`src/rtl/flit_demux_wormhole.sv`:
```
// flit_demux_wormhole: 1-to-N wormhole flit demux with per-output FIFOs and drop flagging.
// Define FLIT_DEMUX_STATS_EN to add per-output saturating transfer counters.
module flit_demux_wormhole #(
  parameter int flitWidth  = 32,
  parameter int numOutputs = 4,
  parameter int selWidth   = 2,
  parameter int fifoDepth  = 2
) (
  input  logic                            clk,
  input  logic                            resetN,
  input  logic                            inValid,
  output logic                            inReady,
  input  logic [flitWidth-1:0]            inFlit,
  input  logic                            inHead,
  input  logic                            inTail,
  input  logic [selWidth-1:0]             inSelect,
  output logic [numOutputs-1:0]           outValid,
  input  logic [numOutputs-1:0]           outReady,
  output logic [numOutputs*flitWidth-1:0] outFlit,
  output logic                            errDrop,
  output logic                            locked
`ifdef FLIT_DEMUX_STATS_EN
  ,
  input  logic                            statClear,
  output logic [numOutputs*16-1:0]        statCount
`endif
);
  localparam int AW = $clog2(fifoDepth);
  localparam logic [1:0] S_IDLE = 2'd0, S_ROUTE = 2'd1, S_DROP = 2'd2;
  logic [1:0] r_state;
  logic [selWidth-1:0] r_lock_port;
  logic r_err_drop, r_locked;
  logic [numOutputs-1:0] w_full, w_push, w_pop;
  logic [selWidth-1:0] w_port;
  logic [1:0] w_state_nxt;
  logic w_sel_ok, w_route, w_xfer;
  assign w_sel_ok = 32'(inSelect) < numOutputs;
  assign w_port   = r_state == S_ROUTE ? r_lock_port : inSelect;
  // w_route: this flit goes into a FIFO; every other accepted flit is dropped
  assign w_route  = r_state == S_ROUTE || (r_state == S_IDLE && inHead && w_sel_ok);
  assign inReady  = w_route ? !w_full[w_port] : 1'b1;
  assign w_xfer   = inValid && inReady;
  assign errDrop  = r_err_drop;
  assign locked   = r_locked;
  assign w_state_nxt = !w_xfer ? r_state :
                       r_state == S_IDLE ? (inHead && !inTail ? (w_sel_ok ? S_ROUTE : S_DROP) : S_IDLE) :
                       inTail ? S_IDLE : r_state;
  always_ff @(posedge clk) begin
    if (!resetN) begin
      r_state     <= S_IDLE;
      r_lock_port <= '0;
      r_err_drop  <= 1'b0;
      r_locked    <= 1'b0;
    end else begin
      r_state    <= w_state_nxt;
      r_locked   <= w_state_nxt != S_IDLE;
      r_err_drop <= w_xfer && !w_route;
      if (w_xfer && w_route && r_state == S_IDLE) r_lock_port <= inSelect;
    end
  end
  for (genvar k = 0; k < numOutputs; k++) begin : g_out
    logic [flitWidth-1:0] r_mem [fifoDepth];
    logic [AW-1:0] r_wp, r_rp;
    logic [AW:0] r_cnt;
    assign w_full[k]   = r_cnt == (AW+1)'(fifoDepth);
    assign w_push[k]   = w_xfer && w_route && w_port == selWidth'(k);
    assign w_pop[k]    = outValid[k] && outReady[k];
    assign outValid[k] = r_cnt != '0;
    assign outFlit[k*flitWidth +: flitWidth] = outValid[k] ? r_mem[r_rp] : '0;
    always_ff @(posedge clk) begin
      if (!resetN) begin
        r_wp  <= '0;
        r_rp  <= '0;
        r_cnt <= '0;
      end else begin
        if (w_push[k]) begin
          r_mem[r_wp] <= inFlit;
          r_wp        <= r_wp + 1'b1;
        end
        if (w_pop[k]) r_rp <= r_rp + 1'b1;
        r_cnt <= r_cnt + (AW+1)'(w_push[k]) - (AW+1)'(w_pop[k]);
      end
    end
`ifdef FLIT_DEMUX_STATS_EN
    logic [15:0] r_stat;
    always_ff @(posedge clk) begin
      if (!resetN || statClear) r_stat <= '0;
      else if (w_pop[k] && r_stat != 16'hFFFF) r_stat <= r_stat + 1'b1;
    end
    assign statCount[k*16 +: 16] = r_stat;
`endif
  end
endmodule

```
`config.mk`:
```
export PLATFORM = asap7
export DESIGN_NAME = flit_demux_wormhole
export DESIGN_NICKNAME = d
export VERILOG_FILES = /design/src/rtl/flit_demux_wormhole.sv
export SDC_FILE = /design/constraint.sdc
export NUM_CORES = 1
export LEC_CHECK = 0
export BUFFER_PORTS_ARGS = -buffer_cell BUFx2_ASAP7_75t_R
export CORE_UTILIZATION = 55
export CORNER = TC
export DETAILED_ROUTE_END_ITERATION = 8
export PLACE_DENSITY = 0.88
export SYNTH_ARGS = -nofsm -noshare
export SYNTH_HDL_FRONTEND = slang
export SYNTH_SLANG_ARGS = --single-unit
```
`constraint.sdc`:
```
# times in ps, capacitances in fF
create_clock -name clk -period 400 [get_ports clk]
set_input_delay 80 -clock clk [delete_from_list [all_inputs] [get_ports clk]]
set_output_delay 80 -clock clk [all_outputs]
set_load 1 [all_outputs]
```
==> key figures, run 1 <==
Synth
  • Syn_nets: 1,479
  • Yosys top cell area share: 43.34%
  • Cell variety after synth: 36
  • Register area share after synthesis: 43.34%
  • Post-synthesis cell area: 189.7 um^2
  • Gate Count Post-Synth: 1,436
  • Synth async-reset ratio: 0%
  • Seq cells post-synth: 282
  • Synth top area cells: DFFHQNx1, NOR2x1, AO21x1
  • Ys flop type: DFFHQNx1
  • Leading area contributor after synthesis: DFFHQNx1
  • Yosys warning count: 1
  • Post-Syn Area per Cell: 0.1321 um^2

Drt
  • TritonRoute pass-1 iters: 4
  • Post-DRT Antenna Nets: 0
  • Vias per cell: 7.191
  • WL/cell: 2.137 um
  • Starting DRT DRC Count: 359
  • Residual DRC count: 0
  • Final WL: 3747 um
  • Via count: 12.61k

Power and ir drop
  • Switching pwr: 0.0006842 W
  • Lkg Pwr: 190.2 nW
  • P_int: 0.001898 W
  • Net Sw Frac: 26.50%
  • Clock Power Share: 24.7%
  • Worst vdd ir: 3122 uV
  • Pwr dens: 12,520 nW/um^2
  • Flop pwr share: 53.1%
  • Power share of the combinational group: 22.2%

Timing
  • Tmin final: 392.4 ps
  • F_max: 2548 MHz
  • Ratio of final minimum period to clock period: 98.10%
  • Crit path setup slack, layout: 7.602 ps
  • Setup violations, final: 0
  • Unrepaired setup endpoints after global routing: yes
  • Slew HR: 33.17%
  • Fin. max-slew vios: 0
  • Worst Tran Pin Value: 213.8 ps
  • Worst hold slack: 18.32 ps
  • Final Skew: 7.135 ps
  • Final number of hold-violating endpoints: 0

Run status
  • Status: finished, final reports clean

Clock tree
  • CTS tree: done
  • CTS root buf: BUFx4
  • Clock buffer depth: 3
  • TritonCTS buffer count: 35
  • Clock sink count: 282
  • Worst-path clk slew: 15 ps
  • H-tree levels: 2
  • Clock Latency Late Sink: 93 ps
  • Number of hold buffers added after cts: 0

Worst setup path
  • Reg2Reg Setup Slack: 29 ps
  • CP arrival: 312 ps
  • Worst-path cell with the longest stage delay: DFFHQNx1
  • Crit. End Element: output port
  • CP dominant cell by count: INVx1
  • Reg-to-Reg Start: r_state[1]$_SDFF_PN0_
  • Worst setup SP type: register
  • Crit-path cells: INVx1 -> AND2x2 -> OA21x2 -> OAI21x1 -> NAND2x1 -> INVx1 -> BUFx2
  • Worst Setup Path Type: reg2out
  • Capture point of the worst reg-to-reg path: g_out[2].r_mem[1][25]$_DFFE_PP_
  • Slowest stage delay, CP: 67 ps
  • Worst EP required: 320 ps
  • Peak fanout along the critical path: 4
  • R2r worst-path depth: 8

Placement
  • Gp weighted congestion: 0.5637
  • DP HPWL: 2505 um
  • Post-DP Area: 196.4 um^2
  • Placement Setup Slack: 60.62 ps
  • Placed insts: 1,676
  • Port Buffers: 177

Floorplanning
  • Die Wd: 20.57 um
  • Core box area: 340.1 um^2
  • Starting density of the core: 55.80%
  • # rows: 68
  • Die area: 423.2 um^2
  • I/O pin count: 178
  • Die H: 20.57 um

Global route
  • First-pass GRT wire length: 5824 um
  • Final global-route overflow total: 0
  • All-Layer GR Usage: 10.36%
  • Vias in the first global route: 11.91k
  • Largest net degree at the start of global routing: 65

Hold path
  • Hold worst-path end: r_state[1]$_SDFF_PN0_
  • Hold path startpoint: inTail
  • WHS Path Cells: 3
  • Hold Path Class: in2reg

Layout
  • # diodes: 0
  • Area of the multi-input gates: 86.85 um^2
  • Non-filler cells, final: 1,753
  • Final #Nets: 1,641
  • Syn-to-layout area delta: 8.714%
  • Commonest non-fill, non-tap cell in the layout: DFFHQNx1
  • Finished Cell Area: 206.3 um^2
  • FF+latch area: 82.33 um^2
  • Share of cells above drive strength 1: 31.85%
  • Finished Core Util: 60.66%
  • Fill count: 1,646
  • Commonest non-fill, non-tap cells in the layout: DFFHQNx1, NOR2x1, AO21x1, BUFx2, NAND2x1

Run
  • Max cap viols: 0
==> area by class of cell <==
cell class / instances / area share [%]
clock inverter: 2 / 0.08482
multi-input combinational: 898 / 42.10
timing repair buffer: 230 / 9.068
clock buffer: 54 / 3.675
timing repair inverter: 1 / 0.02827
tap: 136 / 1.923
sequential: 282 / 39.91
inverter: 150 / 3.202
==> Yosys cell counts, types with 2 or more instances <==
master    count
AND5x2        7
OA21x2       49
XNOR2x2       4
BUFx2        49
AO211x2       2
NOR2x1      229
OAI21x1       6
AO21x1      225
BUFx12f      31
NAND2x1     181
OR2x2         2
OA211x2     131
OR4x1         7
INVx1       149
AOI21x1       7
DFFHQNx1    282
AND2x2       12
XOR2x2        2
BUFx6f        2
OA221x2       2
OR3x1         4
AND4x1        5
BUFx3        21
BUFx4f        3
AND3x1       13
==> critical path, delay by kind of cell, from the launching register on <==
family / cells / cell delay [ps]
DFF: 1 / 67
buffers and inverters: 3 / 58
and+or+nand+nor: 2 / 49
AOI/OAI and AO/OA: 2 / 43
==> cells by family after synthesis <==
family | synth area share [%]
simple gates | 22.71
compound gates | 22.48
flops | 43.34
xor+xnor | 0.5071
buf+inv | 10.96
==> stage by stage <==
stage | power [W] | setup TNS [ps]
CTS | 0.002585 | -7.157
global route | 0.002658 | -18.44
detailed placement | 0.001963 | 0
floorplan | 0.001881 | 0
global placement | 0.001948 | 0
finish | 0.002582 | 0
==> per-layer routing <==
metal	GRT usage (%)	up-vias	routed length (um)
M1	-	5023	-
M2	24.34	6705	1426
M3	21.14	744	1810
M4	2.459	133	388
M5	2.429	0	122
M6	0	0	0
M7	0	-	0
==> worst max path at each step <==
stage                                             from                               to  slack (ps)  cells past startpoint
final                     g_out[0].r_cnt[1]$_SDFF_PN0_                          inReady           8                      7
after global routing             r_state[0]$_SDFF_PN0_                          inReady          -7                      7
after CTS                        r_state[0]$_SDFF_PN0_                          inReady          -7                      7
after detailed placement                   inSelect[0]  g_out[2].r_mem[1][19]$_DFFE_PP_          61                      7
after global placement                     inSelect[0]  g_out[2].r_mem[1][20]$_DFFE_PP_          64                      7
after floorplan                  r_state[0]$_SDFF_PN0_  g_out[2].r_mem[1][10]$_DFFE_PP_         105                      8
==> power by group through the flow <==
stage,Combinational [W],Clock (W),Sequential [W]
finish,0.000573,0.000637,0.00137
global route,0.000605,0.000668,0.00138
CTS,0.000570,0.000641,0.00137
detailed placement,0.000564,0,0.00140
global placement,0.000551,0,0.00140
floorplan,0.000499,0,0.00138
==> flip-flops by register name, summed over array words and instances (netlist names), named ones only <==
name	cells
locked	1
g_out.r_wp	4
g_out.r_cnt	8
errDrop	1
r_state	2
g_out.r_mem	256
g_out.r_rp	4
r_lock_port	2
==> repair_timing <==
action,4_1_cts,5_1_grt
gates cloned,0,1
setup buffers,4,16
endpoints found under the setup margin,39,47
pin swaps,0,4
gates resized for setup,1,6
Note: power is estimated with default switching activity, not from simulation.
==> inputs of run 2 (changes only) <==
- GPL_TIMING_DRIVEN: unset -> 0
==> run 2 against run 1 <==
Clock skew is 0.80 ps lower. Maximum frequency decreased by 0.21%. Via count grew 5.6%. Critical path depth stayed put. Sequential power is essentially flat. Largest cell class unchanged. Highest routed layer unchanged.
==> key figures, run 2 (synthesis results as in run 1) <==
Worst setup path
  • CP arrival: 313 ps (about the same)
  • Worst EP required: 320 ps (about the same)
  • Worst setup SP type: register
  • Crit. End Element: output port
  • Worst Setup Path Type: reg2out
  • Peak fanout along the critical path: 10 (+6)

Global route
  • Final global-route overflow total: 0 (unchanged)
  • First-pass GRT wire length: 6411 um (+10%)
  • All-Layer GR Usage: 11.73% (+1.4 points)
  • Vias in the first global route: 12.03k (+0.99%)
  • Largest net degree at the start of global routing: 13 (-80%)

Placement
  • DP HPWL: 2983 um (+19%)
  • Gp weighted congestion: 0.6031 (+7.0%)
  • Placement Setup Slack: 74.64 ps (+14.02 ps)
  • Port Buffers: 173 (-2.3%)

Power and ir drop
  • Worst vdd ir: 3072 uV (-1.6%)
  • Switching pwr: 0.0007073 W (+3.4%)
  • P_int: 0.001973 W (+4.0%)
  • Net Sw Frac: 26.38% (-0.12 points)
  • Clock Power Share: 26.8% (+2.1 points)
  • Total power draw: 0.002681 W (+3.8%)
  • Flop pwr share: 51.2% (-1.9 points)
  • Power share of the combinational group: 22.1% (about the same)
  • Lkg Pwr: 217.0 nW (+14%)
  • Pwr dens: 12,350 nW/um^2 (-1.3%)

Clock tree
  • Worst-path clk slew: 15 ps (about the same)
  • TritonCTS buffer count: 34 (-2.9%)
  • CTS tree: done
  • Clock Latency Late Sink: 95 ps (+2 ps)
  • H-tree levels: 2 (unchanged)
  • Clock buffer depth: 3 (unchanged)
  • Number of hold buffers added after cts: 0 (unchanged)
  • CTS root buf: BUFx4
  • Clock sink count: 282 (unchanged)

Layout
  • Largest register FFs: 256 (unchanged)
  • Final #Nets: 1,701 (+3.7%)
  • Largest registers: g_out.r_mem (256), g_out.r_cnt (8)
  • # diodes: 0 (unchanged)
  • Syn-to-layout area delta: 14.41%
  • Commonest non-fill, non-tap cells in the layout: DFFHQNx1, NOR2x1, AO21x1, BUFx2, NAND2x1
  • Share of cells above drive strength 1: 34.54% (+2.7 points)
  • Commonest non-fill, non-tap cell in the layout: DFFHQNx1
  • Finished Core Util: 63.84% (+3.2 points)
  • Most flop-heavy register: g_out.r_mem

Timing
  • F_max: 2543 MHz (-0.21%)
  • Tmin final: 393.2 ps (+0.8322 ps)
  • Slew HR: 80.25% (+47 points)
  • Fin. max-slew vios: 0 (unchanged)
  • Final Skew: 6.336 ps (-0.7992 ps)
  • Worst hold slack: 16.25 ps (-2.069 ps)
  • Final number of hold-violating endpoints: 0 (unchanged)
  • Worst Tran Pin Value: 63.21 ps (-150.6 ps)
  • Setup violations, final: 0 (unchanged)
  • Ratio of final minimum period to clock period: 98.31% (+0.21 points)
  • Crit path setup slack, layout: 6.770 ps (-0.8323 ps)

Floorplanning
  • Die Wd: 20.57 um (unchanged)
  • Core box area: 340.1 um^2 (unchanged)
  • I/O pin count: 178 (unchanged)
  • Die area: 423.2 um^2 (unchanged)
  • Die H: 20.57 um (unchanged)
  • Starting density of the core: 55.80% (unchanged)
  • # rows: 68 (unchanged)

Hold path
  • Hold Path Class: in2reg

Run
  • Max cap viols: 0 (unchanged)

Drt
  • Post-DRT Antenna Nets: 0 (unchanged)
  • Residual DRC count: 0 (unchanged)
  • Via count: 13.32k (+5.6%)
  • Final WL: 4248 um (+13%)
  • Vias per cell: 7.325 (+1.9%)
  • Starting DRT DRC Count: 264 (-26%)
  • WL/cell: 2.337 um (+9.3%)
  • TritonRoute pass-1 iters: 4 (unchanged)

Run status
  • Status: finished, final reports clean
[run 2: worst paths after layout]
| path | start | cells past startpoint | endpoint | slack, ps |
|---|---|---|---|---|
| worst min-delay path | inTail | 3 | r_state[1]$_SDFF_PN0_ | 16 |
| worst max-delay path | r_state[1]$_SDFF_PN0_ | 7 | inReady | 7 |
| worst min register to register | g_out[2].r_mem[1][9]$_DFFE_PP_ | 2 | g_out[2].r_mem[1][9]$_DFFE_PP_ | 66 |
| worst max register to register | r_state[0]$_SDFF_PN0_ | 9 | g_out[2].r_mem[1][14]$_DFFE_PP_ | 72 |
[run 2: critical path: stages, from the launching register on]
cell and delay [ps]:
DFFHQNx1 62, BUFx6f 28, AO21x2 30, AND3x1 32, OAI21x1 17, NAND2x1 17, INVx1 10, BUFx2 20
[run 2: cell type report]
cell class / count / area [um^2]
plain buffers: 106 / 14.39
clock buffers: 58 / 8.879
clock inverters: 2 / 0.1458
fillers: 1638 / 123.0
inverters: 150 / 6.634
multi-input cells: 898 / 87.09
flip-flops and latches: 282 / 82.26
well taps: 136 / 3.966
repair buffers: 185 / 13.66
repair inverters: 1 / 0.05832
[run 2: power groups by stage]
stage / registers [W] / clock network (W) / logic (W)
6_report: 0.00137 / 0.000718 / 0.000592
5_1_grt: 0.00138 / 0.000742 / 0.000621
4_1_cts: 0.00137 / 0.000715 / 0.000587
3_5_place_dp: 0.00140 / 0 / 0.000582
2_1_floorplan: 0.00138 / 0 / 0.000499
3_3_place_gp: 0.00139 / 0 / 0.000572
[run 2: metal layers]
layer	vias up	GRT usage [%]	wire length, um
M7	-	0	0
M6	0	0	0
M5	0	2.344	117
M4	143	3.533	567
M3	999	23.72	2035
M2	7026	27.39	1527
M1	5148	-	-
[run 2: what timing repair did]
action,4_1_cts,5_1_grt
endpoints found under the hold margin,0,0
resized for setup,3,21
setup buffers,1,11
cloned,0,1
pin swaps,0,5
setup endpoints to repair,68,117
[run 2: per-stage QoR]
stage | cell area (um^2) | cells | setup TNS (ps)
2_1_floorplan | 189.7 | 1436 | 0
3_3_place_gp | 206.3 | 1745 | 0
3_5_place_dp | 206.3 | 1745 | 0
4_1_cts | 215.5 | 1806 | -234.1
5_1_grt | 217.1 | 1818 | -1.856
6_report | 217.1 | 1818 | 0
==> inputs of run 3 (changes only) <==
- CORE_ASPECT_RATIO: unset -> 0.7
- clock period: 400 -> 440 ps (I/O delays scaled with it)
==> run 3 against run 2 <==
Clock power decreased by 13%. Largest power group unchanged. Critical path type unchanged. Via count increased by 0.26%. Final cell count decreased by 3.7%. Largest cell class unchanged.
==> key figures, run 3 (synthesis results as in run 1) <==
Worst setup path
  • Worst Setup Path Type: reg2out
  • R2r worst-path depth: 8 (-1)
  • Worst setup SP type: register
  • Reg-to-Reg Start: r_state[0]$_SDFF_PN0_
  • Peak fanout along the critical path: 10 (unchanged)
  • Capture point of the worst reg-to-reg path: g_out[2].r_mem[1][19]$_DFFE_PP_
  • Reg2Reg Setup Slack: 104 ps (+32 ps)
  • CP arrival: 327 ps (+13 ps)
  • Crit. End Element: output port
  • Worst EP required: 352 ps (+32 ps)

Power and ir drop
  • Worst vdd ir: 3886 uV (+26%)
  • Switching pwr: 0.0006408 W (-9.4%)
  • Flop pwr share: 51.7% (+0.5 points)
  • Lkg Pwr: 212.9 nW (-1.9%)
  • P_int: 0.001761 W (-11%)
  • Clock Power Share: 26.0% (-0.8 points)
  • Net Sw Frac: 26.68% (+0.29 points)
  • Pwr dens: 11,250 nW/um^2 (-8.9%)
  • Power share of the combinational group: 22.3% (+0.2 points)

Drt
  • Post-DRT Antenna Nets: 0 (unchanged)
  • Routed M3 length: 2010 um (-1.2%)
  • Starting DRT DRC Count: 225 (-15%)
  • WL/cell: 2.460 um (+5.3%)
  • Wl on M2: 1575 um (+3.1%)
  • Via count: 13.35k (+0.26%)
  • Final WL: 4308 um (+1.4%)
  • Vias per cell: 7.624 (+4.1%)
  • M4 wire length: 607 um (+7.1%)
  • Residual DRC count: 0 (unchanged)
  • TritonRoute pass-1 iters: 4 (unchanged)

Floorplanning
  • # rows: 57 (-16%)
  • I/O pin count: 178 (unchanged)
  • Die Wd: 24.20 um (+18%)
  • Die area: 424.5 um^2 (+0.29%)
  • Core box area: 340.7 um^2 (+0.20%)
  • Die H: 17.54 um (-15%)
  • Starting density of the core: 55.69% (-0.11 points)

Layout
  • Most flop-heavy register: g_out.r_mem
  • Commonest non-fill, non-tap cell in the layout: DFFHQNx1
  • Share of cells above drive strength 1: 32.13% (-2.4 points)
  • Largest registers: g_out.r_mem (256), g_out.r_cnt (8)
  • # diodes: 0 (unchanged)
  • Final #Nets: 1,670 (-1.8%)
  • Syn-to-layout area delta: 12.55%
  • Commonest non-fill, non-tap cells in the layout: DFFHQNx1, NOR2x1, AO21x1, BUFx2, NAND2x1
  • Largest register FFs: 256 (unchanged)
  • Fill count: 1,620 (-1.1%)

Run
  • Max cap viols: 0 (unchanged)

Clock tree
  • Number of hold buffers added after cts: 0 (unchanged)
  • H-tree levels: 1 (-1)
  • Clock buffer depth: 3 (unchanged)
  • Clock sink count: 282 (unchanged)
  • Setup Buffers After CTS: 0 (-1)
  • Worst-path clk slew: 19 ps (+3 ps)
  • CTS root buf: BUFx8
  • Post-cts sizing count: 0 (-3)
  • Clock Latency Late Sink: 87 ps (-8 ps)
  • TritonCTS buffer count: 16 (-53%)
  • CTS tree: done

Global route
  • Vias in the first global route: 12.16k (+1.1%)
  • Grt M2 use: 29.31% (+1.9 points)
  • All-Layer GR Usage: 12.03% (+0.30 points)
  • Global route hottest layer: M2
  • M3 Usage GRT: 24.07% (+0.35 points)
  • Largest net degree at the start of global routing: 28 (+15)
  • Final global-route overflow total: 0 (unchanged)
  • M4 Resource Use GR: 3.508% (-0.025 points)
  • First-pass GRT wire length: 6475 um (+1.0%)

Placement
  • Port Buffers: 173 (unchanged)
  • Gp weighted congestion: 0.5702 (-5.5%)
  • DP HPWL: 3079 um (+3.2%)

Run status
  • Status: finished, final reports clean

Hold path
  • Hold Path Class: in2reg
  • WHS Path Cells: 3 (unchanged)
  • Hold path startpoint: inTail
  • Hold worst-path end: r_state[1]$_SDFF_PN0_

Timing
  • Worst hold slack: 33.48 ps (+17.23 ps)
  • Setup tns final: 0 ps (unchanged)
  • Unrepaired setup endpoints after global routing: no
  • Setup violations, final: 0 (unchanged)
  • Tmin final: 414.5 ps
  • Ratio of final minimum period to clock period: 94.21%
  • Final number of hold-violating endpoints: 0 (unchanged)
  • F_max: 2412 MHz
  • Final Skew: 9.744 ps (+3.408 ps)
  • Worst Tran Pin Value: 96.52 ps (+33.31 ps)
  • Fin. max-slew vios: 0 (unchanged)
  • Slew HR: 69.84% (-10 points)
## run 3: layout make-up
class	instances	area [um^2]	area share, %
tap	114	3.324	1.557
timing repair buffer	173	12.61	5.906
inverter	150	6.605	3.093
sequential	282	82.23	38.51
buffer	106	14.19	6.643
multi-input combinational	898	86.72	40.61
clock inverter	3	0.7436	0.3482
clock buffer	25	7.130	3.339
## run 3: power groups by stage
stage | Sequential [W] | Combinational (W) | Clock, W
2_1_floorplan | 0.00126 | 0.000454 | 0
3_3_place_gp | 0.00127 | 0.000520 | 0
3_5_place_dp | 0.00127 | 0.000529 | 0
4_1_cts | 0.00125 | 0.000535 | 0.000623
5_1_grt | 0.00125 | 0.000563 | 0.000644
6_report | 0.00124 | 0.000536 | 0.000624
## run 3: routing by layer
| metal | up-vias | part of all wire (%) |
|---|---|---|
| M6 | 0 | 0 |
| M2 | 7140 | 37 |
| M3 | 996 | 47 |
| M7 | - | 0 |
| M1 | 5072 | - |
| M4 | 142 | 14 |
| M5 | 0 | 2.6 |
## run 3: metrics by stage
stage	instance area, um^2	power, W	util, %	instances	worst slack, ps
floorplan	189.7	0.001710	-	1436	139.2
global placement	205.7	0.001786	60.36	1723	109.5
detailed placement	205.7	0.001799	60.36	1723	102.0
CTS	213.6	0.002402	62.67	1751	25.73
global route	213.6	0.002460	62.67	1751	12.44
finish	213.6	0.002402	62.67	1751	25.47
## run 3: worst max path at each step
stage / to / cells after the start / start / slack (ps)
2_1_floorplan: g_out[2].r_mem[1][10]$_DFFE_PP_ / 8 / resetN / 139
3_3_place_gp: g_out[2].r_mem[1][19]$_DFFE_PP_ / 8 / inSelect[0] / 110
3_5_place_dp: g_out[2].r_mem[1][18]$_DFFE_PP_ / 8 / inSelect[0] / 102
4_1_cts: outFlit[77] / 5 / g_out[2].r_cnt[0]$_SDFF_PN0_ / 26
5_1_grt: inReady / 7 / r_state[0]$_SDFF_PN0_ / 12
6_report: outFlit[77] / 5 / g_out[2].r_cnt[0]$_SDFF_PN0_ / 25
## run 3: critical path, stage by stage (launching register included)
cell	delay [ps]
DFFHQNx1	51
BUFx2	31
NAND2x1	37
BUFx2	48
OA211x2	45
BUFx2	21
